<file path="config.mk">
export PLATFORM = ihp-sg13g2
export DESIGN_NAME = mdc_delay_commutator
export DESIGN_NICKNAME = d
export VERILOG_FILES = /design/src/rtl/fft_mdc_pkg.sv /design/src/rtl/mdc_delay_line.sv /design/src/rtl/mdc_delay_commutator.sv
export SDC_FILE = /design/constraint.sdc
export NUM_CORES = 1
export LEC_CHECK = 0
export ABC_AREA = 1
export BUFFER_PORTS_ARGS = -buffer_cell sg13g2_buf_1
export CAP_MARGIN = 25
export CORE_MARGIN = 17
export CORE_UTILIZATION = 35
export DETAILED_ROUTE_END_ITERATION = 8
export GPL_ROUTABILITY_DRIVEN = 0
export PLACE_DENSITY = 0.62
export SYNTH_ARGS = -nofsm -noshare
export SYNTH_HDL_FRONTEND = slang
export SYNTH_HIERARCHICAL = 1
export SYNTH_SLANG_ARGS = --single-unit
</file>
<file path="constraint.sdc">
create_clock -name clk -period 2 [get_ports clk]
set_input_delay 0 -clock clk [delete_from_list [all_inputs] [get_ports clk]]
set_output_delay 0 -clock clk [all_outputs]
set_load 0.02 [all_outputs]
</file>
<file path="src/rtl/fft_mdc_pkg.sv">
// rtl/fft_mdc_pkg.sv - shared types and helpers for the MDC FFT datapath
package fft_mdc_pkg;

    localparam int DEFAULT_WIDTH = 9;

    typedef struct packed {
        logic signed [DEFAULT_WIDTH-1:0] re;
        logic signed [DEFAULT_WIDTH-1:0] im;
    } cplx_t;

    // Ceiling log2; clog2(1) is 0 so callers size single-entry counters themselves
    function automatic int clog2(input int value);
        int result;
        int remaining;
        result    = 0;
        remaining = value - 1;
        while (remaining > 0) begin
            result    = result + 1;
            remaining = remaining >> 1;
        end
        return result;
    endfunction

endpackage

</file>
<file path="src/rtl/mdc_delay_line.sv">
// rtl/mdc_delay_line.sv - enable-gated shift-register delay of DEPTH beats
module mdc_delay_line #(
    parameter int DEPTH = 8,
    parameter int W     = 18
) (
    input  logic         clk,
    input  logic         rst_n,
    input  logic         en,
    input  logic [W-1:0] din,
    output logic [W-1:0] dout
);

    logic [W-1:0] taps [DEPTH];

    // Shift one stage per beat; reset clears every stage so the line starts at zero
    always_ff @(posedge clk or negedge rst_n) begin
        if (!rst_n) begin
            for (int i = 0; i < DEPTH; i++) begin
                taps[i] <= '0;
            end
        end else if (en) begin
            taps[0] <= din;
            for (int i = 1; i < DEPTH; i++) begin
                taps[i] <= taps[i-1];
            end
        end
    end

    assign dout = taps[DEPTH-1];

endmodule

</file>
<file path="src/rtl/mdc_delay_commutator.sv">
// rtl/mdc_delay_commutator.sv - radix-2 MDC delay-commutator with bypass and frame sync
module mdc_delay_commutator
    import fft_mdc_pkg::*;
#(
    parameter int WIDTH = DEFAULT_WIDTH,
    parameter int DEPTH = 8
) (
    input  logic             clk,
    input  logic             rst_n,
    input  logic             in_valid,
    input  logic             frame_start,
    input  logic             mode,
    input  logic [WIDTH-1:0] in_up_re,
    input  logic [WIDTH-1:0] in_up_im,
    input  logic [WIDTH-1:0] in_low_re,
    input  logic [WIDTH-1:0] in_low_im,
    output logic             out_valid,
    output logic [WIDTH-1:0] out_up_re,
    output logic [WIDTH-1:0] out_up_im,
    output logic [WIDTH-1:0] out_low_re,
    output logic [WIDTH-1:0] out_low_im
);

    // Counter spans one switch period (2*DEPTH); the select is its top bit
    localparam int KW      = clog2(2 * DEPTH);
    localparam int SEL_BIT = clog2(DEPTH);
    localparam int FW      = clog2(DEPTH + 1);
    localparam int LW      = 2 * WIDTH;

    logic [KW-1:0] k_q;
    logic [KW-1:0] k_use;
    logic [FW-1:0] fill_q;
    logic          sel;
    logic [LW-1:0] x0;
    logic [LW-1:0] x1;
    logic [LW-1:0] y0;
    logic [LW-1:0] y1;
    logic [LW-1:0] d2_out;

    // Upper lane delayed DEPTH beats ahead of the switch
    mdc_delay_line #(
        .DEPTH (DEPTH),
        .W     (LW)
    ) u_d1 (
        .clk   (clk),
        .rst_n (rst_n),
        .en    (in_valid),
        .din   ({in_up_re, in_up_im}),
        .dout  (x0)
    );

    // Lower switch output delayed DEPTH beats to re-align the pair
    mdc_delay_line #(
        .DEPTH (DEPTH),
        .W     (LW)
    ) u_d2 (
        .clk   (clk),
        .rst_n (rst_n),
        .en    (in_valid),
        .din   (y1),
        .dout  (d2_out)
    );

    // Beat index (frame_start forces 0 on this beat) and the 2x2 switch
    always_comb begin
        k_use = frame_start ? '0 : k_q;
        sel   = k_use[SEL_BIT] & ~mode;
        x1    = {in_low_re, in_low_im};
        y0    = x0;
        y1    = x1;
        if (sel) begin
            y0 = x1;
            y1 = x0;
        end
    end

    // Sample counter and saturating fill count; both move only on beats
    always_ff @(posedge clk or negedge rst_n) begin
        if (!rst_n) begin
            k_q    <= '0;
            fill_q <= '0;
        end else if (in_valid) begin
            k_q <= k_use + KW'(1);
            if (fill_q != FW'(DEPTH)) begin
                fill_q <= fill_q + FW'(1);
            end
        end
    end

    // Output registers hold between beats; valid pulses only on filled beats
    always_ff @(posedge clk or negedge rst_n) begin
        if (!rst_n) begin
            out_valid  <= 1'b0;
            out_up_re  <= '0;
            out_up_im  <= '0;
            out_low_re <= '0;
            out_low_im <= '0;
        end else if (in_valid) begin
            out_valid  <= (fill_q == FW'(DEPTH));
            out_up_re  <= y0[LW-1:WIDTH];
            out_up_im  <= y0[WIDTH-1:0];
            out_low_re <= d2_out[LW-1:WIDTH];
            out_low_im <= d2_out[WIDTH-1:0];
        end else begin
            out_valid  <= 1'b0;
        end
    end

endmodule

</file>
### Word level (Yosys, flattened, before mapping)

Index checks and enable logic that the tools add are counted.

* flip-flop bits (word level): 333
* input bits: 41
* output and inout bits: 37
* word-level logic and storage cells: 34

* $add $sub $neg: 2
* equality and inequality tests: 2
* mux-type cells: 4
* bitwise operators: 2
* reductions and logical operators: 1

Operators by type and width (count)
* 18-bit two-way mux: 2
* 4-bit by 1-bit adder with 4-bit output (second input constant): 2
* 4-bit equality test (second input constant): 1
* 4-bit two-way mux: 1
* 4-bit inequality test (second input constant): 1
* 2-bit AND reduction: 1
* 1-bit bitwise AND: 1
* 1-bit two-way mux: 1
* 1-bit NOT: 1

### Longest topological paths before layout

Gate-level depths: netlist (run 1).

* depth after elaboration: 3
* depth in mapped cells: 9
* mapped depth without buffers: 7

### Modules after synthesis

Netlist (run 1), hierarchy kept.

Modules (own cells, without submodules)
* mdc_delay_line: instances 2, cells an instance 626, area each 11207.5 µm², sequential area each 7054.4 µm²
* mdc_delay_commutator: instances 1, cells an instance 276, area each 4204.0 µm², sequential area each 2204.5 µm²

### Least setup slack after synthesis (run 1)

Ideal clock, no wire load.

* path type: register -> register
* start: reg k_q[3]
* end: reg u_d2/taps[128] (netlist bit)
* arrival time: 0.744 ns
* required time: 1.881 ns
* slack: 1.138 ns
* stages on the path, launching flop included: 10
* path buffers: 2
* period minus slack after synthesis: 0.862 ns
* path through: dfrbpq_1 -> inv_2 -> nor2_2 -> nand2_2 -> buf_4 -> buf_2 -> nand2_1 -> o21ai_1 -> nand2_1 -> nand2_1

* cells in the longest elaborated chain, start to end: 3

RTL lines
* from (decl): RTL line mdc_delay_commutator.sv:30 `logic [KW-1:0] k_q;`
* from (signal assigned): RTL line mdc_delay_commutator.sv:83 `k_q <= k_use + KW'(1);`
* 4-bit two-way mux: RTL line mdc_delay_commutator.sv:66 `k_use = frame_start ? '0 : k_q;`
* 1-bit bitwise AND: RTL line mdc_delay_commutator.sv:67 `sel = k_use[SEL_BIT] & ~mode;`
* 18-bit two-way mux: RTL line mdc_delay_commutator.sv:71 `if (sel) begin`
* via y1[2]: RTL line mdc_delay_commutator.sv:37 `logic [LW-1:0] y1;`
* to (signal, indexed assignment): RTL line mdc_delay_line.sv:24 `taps[i] <= taps[i-1];`
* to (decl): RTL line mdc_delay_line.sv:13 `logic [W-1:0] taps [DEPTH];`

The timed path passes the listed nets, and every way through them passes these cells.
A chain may end at the register's enable or synchronous reset.

### Worst setup path in the final report (run 1)

Ends and elaborated chain as after synthesis.

==> results of run 1 <==
-- final timing paths --
check	to	depth (start not counted)	slack, ns	from
max in group asynchronous	u_d1/taps[107]	4	1.29	rst_n
max reg2reg	u_d2/taps[128]	9	0.66	k_q[3]
min in group asynchronous	u_d1/dout[16]	2	0.12	rst_n
min	out_up_im[5]	5	0.06	mode
min reg2reg	u_d2/taps[53]	2	0.28	u_d2/taps[53]
max	u_d2/taps[128]	9	0.66	k_q[3]
-- worst min-delay path: cells and delay by family --
family                 cells  cell delay [ns]
buffers and inverters      2             0.14
and+or+nand+nor            3             0.18
-- layout by cell type, fill, tap and decap left out --
cell type / count
nand2_1: 819
dfrbpq_1: 333
buf_1: 243
nand2_2: 121
buf_16: 48
inv_1: 44
nand3_1: 38
dlygate4sd3_1: 37
o21ai_1: 20
mux2_1: 18
buf_8: 12
buf_2: 11
a21oi_1: 5
nor3_1: 3
nor2_1: 3
buf_4: 3
xor2_1: 2
xnor2_1: 2
inv_8: 2
inv_2: 1
nor2_2: 1
nand2b_1: 1
and2_1: 1
nor2b_1: 1
-- state kept, by name, summed over array words and instances, names as in the netlist --
name / flops
fill_q: 4
k_q: 4
out_low_im: 9
out_low_re: 9
out_up_im: 9
out_up_re: 9
out_valid: 1
u_d1/dout: 18
u_d1/taps: 126
u_d2/dout: 18
u_d2/taps: 126
-- metrics by stage --
stage               hold slack [ns]  instance area (um2)
floorplan                    0.0723                26600
global placement              0.164                26900
detailed placement            0.168                26900
CTS                          0.0207                29900
global route                 0.0449                29900
finish                       0.0595                29900
-- metal layers --
metal	share of wire	GRT usage
Metal5	0	0
Metal4	0.0092	0
Metal3	0.42	0.0810
Metal2	0.57	0.138
-- layout make-up --
cell class | instances | area share
Inverter | 47 | 0.00948
Multi-Input combinational cell | 1035 | 0.278
Clock buffer | 58 | 0.0808
Timing Repair Buffer | 296 | 0.0856
Sequential cell | 333 | 0.546
-- where the power goes --
part / switching, uW / internal [uW]
combinational: 712 / 518
sequential: 356 / 10300
clock: 1930 / 3830
total: 3000 / 14600
-- cells by family after synthesis --
logic type / synth area share
flops: 0.613
compound gates: 0.00852
mux: 0.0123
simple gates: 0.289
xor+xnor: 0.00218
buf+inv: 0.0752
==> reports/metrics.csv, run 1 <==
stage;metric;value;unit
cts;hold_buf cts;37;
run;Max-Cap Viols;0;
cts;Sink Count;333;
cts;clk root buf;buf_8;
yosys;most common cell in the netlist;nand2_1;
sta;Final Max Slew Viols;0;
power_and_ir_drop;Tot Pwr;17600;uW
sta;post-route clock skew;0.00533;ns
route;Initial DRC Count;357;
yosys;Mapped Area;26600;um2
global_route;Overall Global Routing Usage;0.0532;
critical_path;Crit-path slowest cell;dfrbpq_1;
power_and_ir_drop;LEAKAGE;2.99;uW
sta;slack of the critical path;0.661;ns
cts;Clock Tree Buf Depth;3;
cts;cts bufs inserted;51;
yosys;yosys warns;5;
route;DR vias;9686;
critical_path;Crit path buffers/inverters;4;
sta;Tmin final;1.34;ns
cts;Clock transition at path regs;0.03;ns
die;die extent in y;310;um
yosys;Post-synth top flop;dfrbpq_1;
die;TAP cells;0;
global_route;antenna violations before repair;0;
sta;FMAX;747;MHz
yosys;register area share after synthesis;0.613;
yosys;top cells by area, synth;dfrbpq_1 (61%), nand2_1 (22%), nand2_2 (4.9%);
power_and_ir_drop;VDD IR max;13.2;mV
sta;final cycle utilization of the critical path;0.669;
yosys;top-area cell type share of the netlist area;0.613;
die;number of core rows;72;
route;DRT Pass-1 Iters;4;
route;WL Metal3;16.2;mm
layout;final non-filler cell total;1769;
global_route;vias in the first global route;10200;
sta;worst rel slew slack;0.862;
die;initial core utilization;0.356;
layout;share of layout cells above drive strength 1;0.112;
layout;Fillers;4548;
route;Remaining DRCs;0;
critical_path;critical path required time;2.20;ns
route;remaining antenna violation count after routing;0;
die;total core area;74900;um2
yosys;post-synthesis cell count;1528;
yosys;Syn Nets;1569;
critical_path;Top delay family on crit path;buffers and inverters;
hold_path;worst min-delay path category;input pin to flop;
layout;Multi-input gate area;8300;um2
place;dpl ws;0.663;ns
sta;final-report hold violation count;0;
critical_path;Largest stage delay, worst path;0.17;ns
critical_path;critical path type;flop to flop;
sta;max-fanout violation count;0;
layout;fin util;0.399;
route;Total Wirelength;38.7;mm
route;wl on Metal2;22.1;mm
cts;Setup Buffers After CTS;0;
route;Metal4 wire length;357;um
place;dpl cells;1674;
place;Final HPWL DP;29.0;mm
route;Wirelength per Cell;21.9;um
critical_path;CP Launch Type;flop;
cts;CTS tree;done;
layout;FF+latch area;16300;um2
global_route;first-pass GRT wire length;64.3;mm
layout;n_diodes;0;
sta;RSZ-0062 raised after global routing;no;
sta;setup TNS;0;ns
layout;Syn-to-layout area delta;12.2;%
place;number of port buffers;77;
die;Die X;310;um
critical_path;CP most frequent cell;buf_1;
run_status;status;finished, final reports clean;
yosys;Syn Area/Cell;17.4;um2
die;io pins;78;
yosys;Yosys top cell by area;dfrbpq_1;
sta;Slew @ Worst Pin;0.346;ns
critical_path;CP Max Fanout;8;
global_route;largest net degree at the start of global routing;9;
yosys;FF+latch count, synth;333;
die;Die ar.;96000;um2
cts;Post-CTS Resized;0;
critical_path;CP cell instances;inv_2 > nor2_2 > nand2_2 > buf_1 > buf_1 > buf_1 > o21ai_1 > nand2_1 > nand2_1;
yosys;Cell variety after synth;23;
route;vias per inst;5.48;
sta;Setup Viol. Count Final;0;
critical_path;Crit. End Element;flop;
layout;net total in the final layout;1805;
cts;Clock Latency Late Sink;0.32;ns
cts;H-tree depth;3;
global_route;gr ovfl total;0;
power_and_ir_drop;PD cells;590;nW/um2
yosys;top cells by count, synth;nand2_1 (819), dfrbpq_1 (333), nand2_2 (121), inv_1 (44), buf_1 (41);
critical_path;WP data arrival;1.54;ns
Note: power is estimated with default switching activity, not from simulation.
==> inputs of run 2 (changes only) <==
--- a/config.mk
+++ b/config.mk
@@ -12,7 +12,7 @@
 export CORE_UTILIZATION = 35
 export DETAILED_ROUTE_END_ITERATION = 8
 export GPL_ROUTABILITY_DRIVEN = 0
-export PLACE_DENSITY = 0.62
+export PLACE_DENSITY = 0.64
 export SYNTH_ARGS = -nofsm -noshare
 export SYNTH_HDL_FRONTEND = slang
 export SYNTH_HIERARCHICAL = 1
==> constraint.sdc (replaced) <==
create_clock -name clk -period 1.1 [get_ports clk]
set_input_delay 0 -clock clk [delete_from_list [all_inputs] [get_ports clk]]
set_output_delay 0 -clock clk [all_outputs]
set_load 0.02 [all_outputs]
==> reports/metrics.csv, run 2 (synthesis results as in run 1) <==
stage;metric;value;unit
layout;n_diodes;0;
layout;most common cell after layout, fill and taps aside;nand2_1;
layout;share of layout cells above drive strength 1;0.137;
route;wl on Metal2;22.5;mm
power_and_ir_drop;VDD IR max;49.5;mV
die;Die ar.;96000;um2
route;remaining antenna violation count after routing;0;
critical_path;critical path startpoint;k_q[3];
place;dpl cells;1709;
critical_path;CP cell instances;inv_2 > nor2_2 > buf_1 > buf_1 > nand3_1 > nand3_1 > nand2_1;
run_status;status;finished, final reports clean;
critical_path;critical path required time;1.30;ns
global_route;Overall Global Routing Usage;0.0544;
route;Initial DRC Count;369;
layout;final non-filler cell total;1804;
sta;Tmin final;1.01;ns
die;number of core rows;72;
critical_path;critical path type;flop to flop;
critical_path;Crit path buffers/inverters;3;
sta;final cycle utilization of the critical path;0.915;
cts;Clock Tree Buf Depth;3;
cts;H-tree depth;3;
sta;post-route clock skew;0.00838;ns
hold_path;Hold Crit Start;in_valid;
cts;clk root buf;buf_8;
global_route;first-pass GRT wire length;65.7;mm
layout;Syn-to-layout area delta;14.3;%
cts;Sink Count;333;
layout;net total in the final layout;1840;
sta;setup TNS;0;ns
place;Final HPWL DP;29.7;mm
route;DRT Pass-1 Iters;4;
sta;max-fanout violation count;0;
power_and_ir_drop;LEAKAGE;2.97;uW
cts;CTS tree;done;
route;Remaining DRCs;0;
layout;most frequent cells in the layout;nand2_1 (819), dfrbpq_1 (333), buf_1 (229);
sta;RSZ-0062 raised after global routing;no;
die;die extent in y;310;um
critical_path;Top delay family on crit path;buffers and inverters;
global_route;vias in the first global route;10400;
die;total core area;74900;um2
sta;worst rel slew slack;0.900;
cts;cts bufs inserted;51;
sta;Setup Viol. Count Final;0;
cts;Clock Latency Late Sink;0.33;ns
critical_path;reg2reg start;k_q[3];
die;Die X;310;um
layout;Fillers;4531;
power_and_ir_drop;Tot Pwr;32100;uW
layout;biggest regs;u_d1/taps (126), u_d2/taps (126);
place;dpl ws;0.0976;ns
route;Metal4 wire length;330;um
place;number of port buffers;77;
die;TAP cells;0;
critical_path;Crit. End Element;flop;
route;Wirelength per Cell;21.9;um
critical_path;Crit-path slowest cell;buf_1;
sta;slack of the critical path;0.0938;ns
critical_path;Largest stage delay, worst path;0.23;ns
die;initial core utilization;0.356;
critical_path;CP Launch Type;flop;
route;vias per inst;5.43;
cts;Post-CTS Resized;0;
sta;Final Max Slew Viols;0;
sta;final-report hold violation count;0;
cts;Clock transition at path regs;0.03;ns
sta;Slew @ Worst Pin;0.251;ns
global_route;largest net degree at the start of global routing;9;
power_and_ir_drop;PD cells;1060;nW/um2
run;Max-Cap Viols;0;
critical_path;WP data arrival;1.20;ns
route;Total Wirelength;39.5;mm
hold_path;worst min-delay path category;input pin to flop;
route;WL Metal3;16.6;mm
die;io pins;78;
global_route;antenna violations before repair;0;
layout;fin util;0.406;
critical_path;CP Max Fanout;8;
global_route;gr ovfl total;0;
sta;FMAX;994;MHz
route;DR vias;9802;
-- run 2: cell count changes in the layout (fill, tap and decap cells not counted), sizes merged --
cell  before  now
buf      317  352
-- run 2: per-layer routing --
metal   track usage  part of all wire  vias to the layer above
Metal1            -                 -                     5457
Metal2        0.139              0.57                     4272
Metal3       0.0842              0.42                       73
Metal4            0            0.0084                        0
Metal5            0                 0                        -
-- run 2: metrics by stage --
stage	instance area, um2	hold WS (ns)
floorplan	26600	0.0723
global placement	27400	0.162
detailed placement	27400	0.164
CTS	30400	0.0456
global route	30400	0.0831
finish	30400	0.0955
-- run 2: final timing paths --
path                                       end  slack (ns)  cells past startpoint
worst max-delay path              out_up_re[5]        0.09                      7
worst min-delay path             u_d1/taps[32]         0.1                      4
worst max register to register    out_up_re[5]        0.09                      7
worst min register to register   u_d2/taps[67]        0.28                      2
max in group asynchronous       u_d1/taps[119]        0.46                      5
min in group asynchronous        u_d1/taps[29]        0.14                      3
-- run 2: final cells by class --
class                      instances  area (um2)  area share
clock buffer                      58        2410      0.0793
inverter                          47         283     0.00931
multi-input combinational       1035        8300       0.273
sequential                       333       16300       0.536
timing repair buffer             331        3100       0.102
-- run 2: report_power, final --
group | internal (uW) | total (uW) | switching (uW)
combinational | 1010 | 2340 | 1330
clock | 6970 | 10500 | 3510
sequential | 18700 | 19300 | 646
-- run 2: what timing repair did --
| action | 4_1_cts | 5_1_grt |
|---|---|---|
| hold buffers | 37 | 0 |
| endpoints found under the setup margin | 0 | 0 |
| hold endpoints to repair | 58 | 0 |
| setup buffers | 0 | 0 |
-- run 2: worst min-delay path: cells and delay by family --
| family | cells | cell delay [ns] |
|---|---|---|
| simple gates | 2 | 0.09 |
| buf+inv | 2 | 0.29 |
==> inputs of run 3 (changes only) <==
--- a/config.mk
+++ b/config.mk
@@ -9,10 +9,11 @@
 export BUFFER_PORTS_ARGS = -buffer_cell sg13g2_buf_1
 export CAP_MARGIN = 25
 export CORE_MARGIN = 17
-export CORE_UTILIZATION = 35
+export CORE_UTILIZATION = 25
 export DETAILED_ROUTE_END_ITERATION = 8
 export GPL_ROUTABILITY_DRIVEN = 0
-export PLACE_DENSITY = 0.64
+export PLACE_DENSITY = 0.51
+export SKIP_LAST_GASP = 1
 export SYNTH_ARGS = -nofsm -noshare
 export SYNTH_HDL_FRONTEND = slang
 export SYNTH_HIERARCHICAL = 1
==> reports/metrics.csv, run 3 (synthesis results as in run 1) <==
stage;metric;value;unit
cts;cts bufs inserted;51;
global_route;vias in the first global route;10700;
layout;share of layout cells above drive strength 1;0.144;
die;Die X;360;um
critical_path;critical path type;input pin to flop;
route;Total Wirelength;41.9;mm
global_route;first-pass GRT wire length;67.7;mm
critical_path;Top delay family on crit path;buffers and inverters;
die;initial core utilization;0.254;
layout;net total in the final layout;1832;
cts;Clock Latency Late Sink;0.27;ns
global_route;Overall Global Routing Usage;0.0422;
layout;most frequent cells in the layout;nand2_1 (819), dfrbpq_1 (333), buf_1 (222);
layout;n_diodes;0;
die;io pins;78;
sta;final cycle utilization of the critical path;0.917;
cts;clk root buf;buf_16;
route;DR vias;9764;
sta;Final Max Slew Viols;0;
sta;RSZ-0062 raised after global routing;no;
critical_path;CP Launch Type;input pin;
layout;most common cell after layout, fill and taps aside;nand2_1;
critical_path;Largest stage delay, worst path;0.37;ns
layout;FF+latch area;16300;um2
critical_path;CP cell instances;dlygate4sd3_1 > buf_1 > nor2_2 > nand2_2 > buf_8 > buf_1 > nand2_1 > o21ai_1 > nand2_1 > nand2_1;
die;total core area;105000;um2
cts;Sink Count;333;
layout;Syn-to-layout area delta;14.8;%
cts;Clock Tree Buf Depth;3;
die;TAP cells;0;
cts;Post-CTS Resized;0;
place;Final HPWL DP;32.0;mm
critical_path;WP data arrival;1.17;ns
sta;max-fanout violation count;0;
critical_path;Crit path buffers/inverters;4;
route;DRT Pass-1 Iters;4;
global_route;gr ovfl total;0;
sta;setup TNS;0;ns
cts;Clock transition at path regs;0.02;ns
die;die extent in y;360;um
run_status;status;finished, final reports clean;
route;Initial DRC Count;306;
critical_path;critical path required time;1.26;ns
hold_path;worst min-delay path category;input pin to flop;
sta;post-route clock skew;0.0110;ns
global_route;antenna violations before repair;0;
layout;Multi-input gate area;8300;um2
power_and_ir_drop;VDD IR max;36.9;mV
sta;FMAX;992;MHz
global_route;largest net degree at the start of global routing;9;
critical_path;CP Max Fanout;8;
critical_path;Crit. End Element;flop;
sta;Slew @ Worst Pin;0.252;ns
critical_path;CP most frequent cell;nand2_1;
place;dpl cell area;27500;um2
place;number of port buffers;77;
power_and_ir_drop;LEAKAGE;4.82;uW
power_and_ir_drop;Tot Pwr;32900;uW
sta;Tmin final;1.01;ns
die;number of core rows;85;
sta;worst rel slew slack;0.900;
route;remaining antenna violation count after routing;0;
cts;CTS tree;done;
layout;Finished Cell Area;30600;um2
route;vias per inst;5.44;
sta;Setup Viol. Count Final;0;
cts;H-tree depth;3;
run;Max-Cap Viols;0;
die;Die ar.;130000;um2
critical_path;Crit-path slowest cell;dlygate4sd3_1;
route;Remaining DRCs;0;
sta;final-report hold violation count;0;
power_and_ir_drop;PD cells;1080;nW/um2
layout;biggest regs;u_d1/taps (126), u_d2/taps (126);
layout;Fillers;6930;
route;Wirelength per Cell;23.3;um
[run 3: final timing paths]
check / start / endpoint / slack [ns] / cells past startpoint
worst max-delay path: frame_start / u_d2/taps[130] / 0.09 / 10
max in group asynchronous: rst_n / u_d2/taps[35] / 0.54 / 6
worst min-delay path: in_low_re[2] / u_d2/taps[137] / 0.01 / 5
worst min register to register: u_d2/taps[39] / u_d2/taps[39] / 0.28 / 2
min in group asynchronous: rst_n / u_d1/taps[108] / 0.10 / 3
worst max register to register: k_q[3] / u_d2/taps[130] / 0.12 / 9
[run 3: tightest hold or removal path: stages]
cell and delay, ns:
buf_1 0.07, nand2_1 0.04, o21ai_1 0.05, nand2_1 0.04, nand2_1 0.04
[run 3: what timing repair did]
action,CTS,global route
endpoints found under the hold margin,28,0
setup buffers,0,0
hold buffers,26,0
[run 3: area by class of cell]
type                    instances  share of cell area
inverters                      47             0.00926
flip-flops and latches        333               0.534
repair buffers                323              0.0997
multi-input cells            1035               0.272
clock buffers                  58              0.0854
[run 3: through the flow]
stage | cells | setup WS [ns] | util | hold WS (ns)
after floorplan | 1528 | 0.238 | - | 0.0723
after global placement | 1709 | 0.151 | 0.263 | 0.178
after detailed placement | 1712 | 0.000639 | 0.263 | 0.170
after CTS | 1796 | 0.0925 | 0.292 | 0.000786
after global routing | 1796 | 0.0181 | 0.292 | 0.0198
final | 1796 | 0.0918 | 0.292 | 0.0149
[run 3: routing by layer]
| layer | wire [um] | track usage |
|---|---|---|
| Metal2 | 20800 | 0.0927 |
| Metal4 | 152 | 0 |
| Metal5 | 0 | 0 |
| Metal3 | 20900 | 0.0774 |
[run 3: where the power goes]
| part | switching (uW) | total, uW | internal, uW |
|---|---|---|---|
| Clock | 3640 | 11200 | 7590 |
| Sequential | 648 | 19300 | 18700 |
| Combinational | 1340 | 2350 | 1010 |
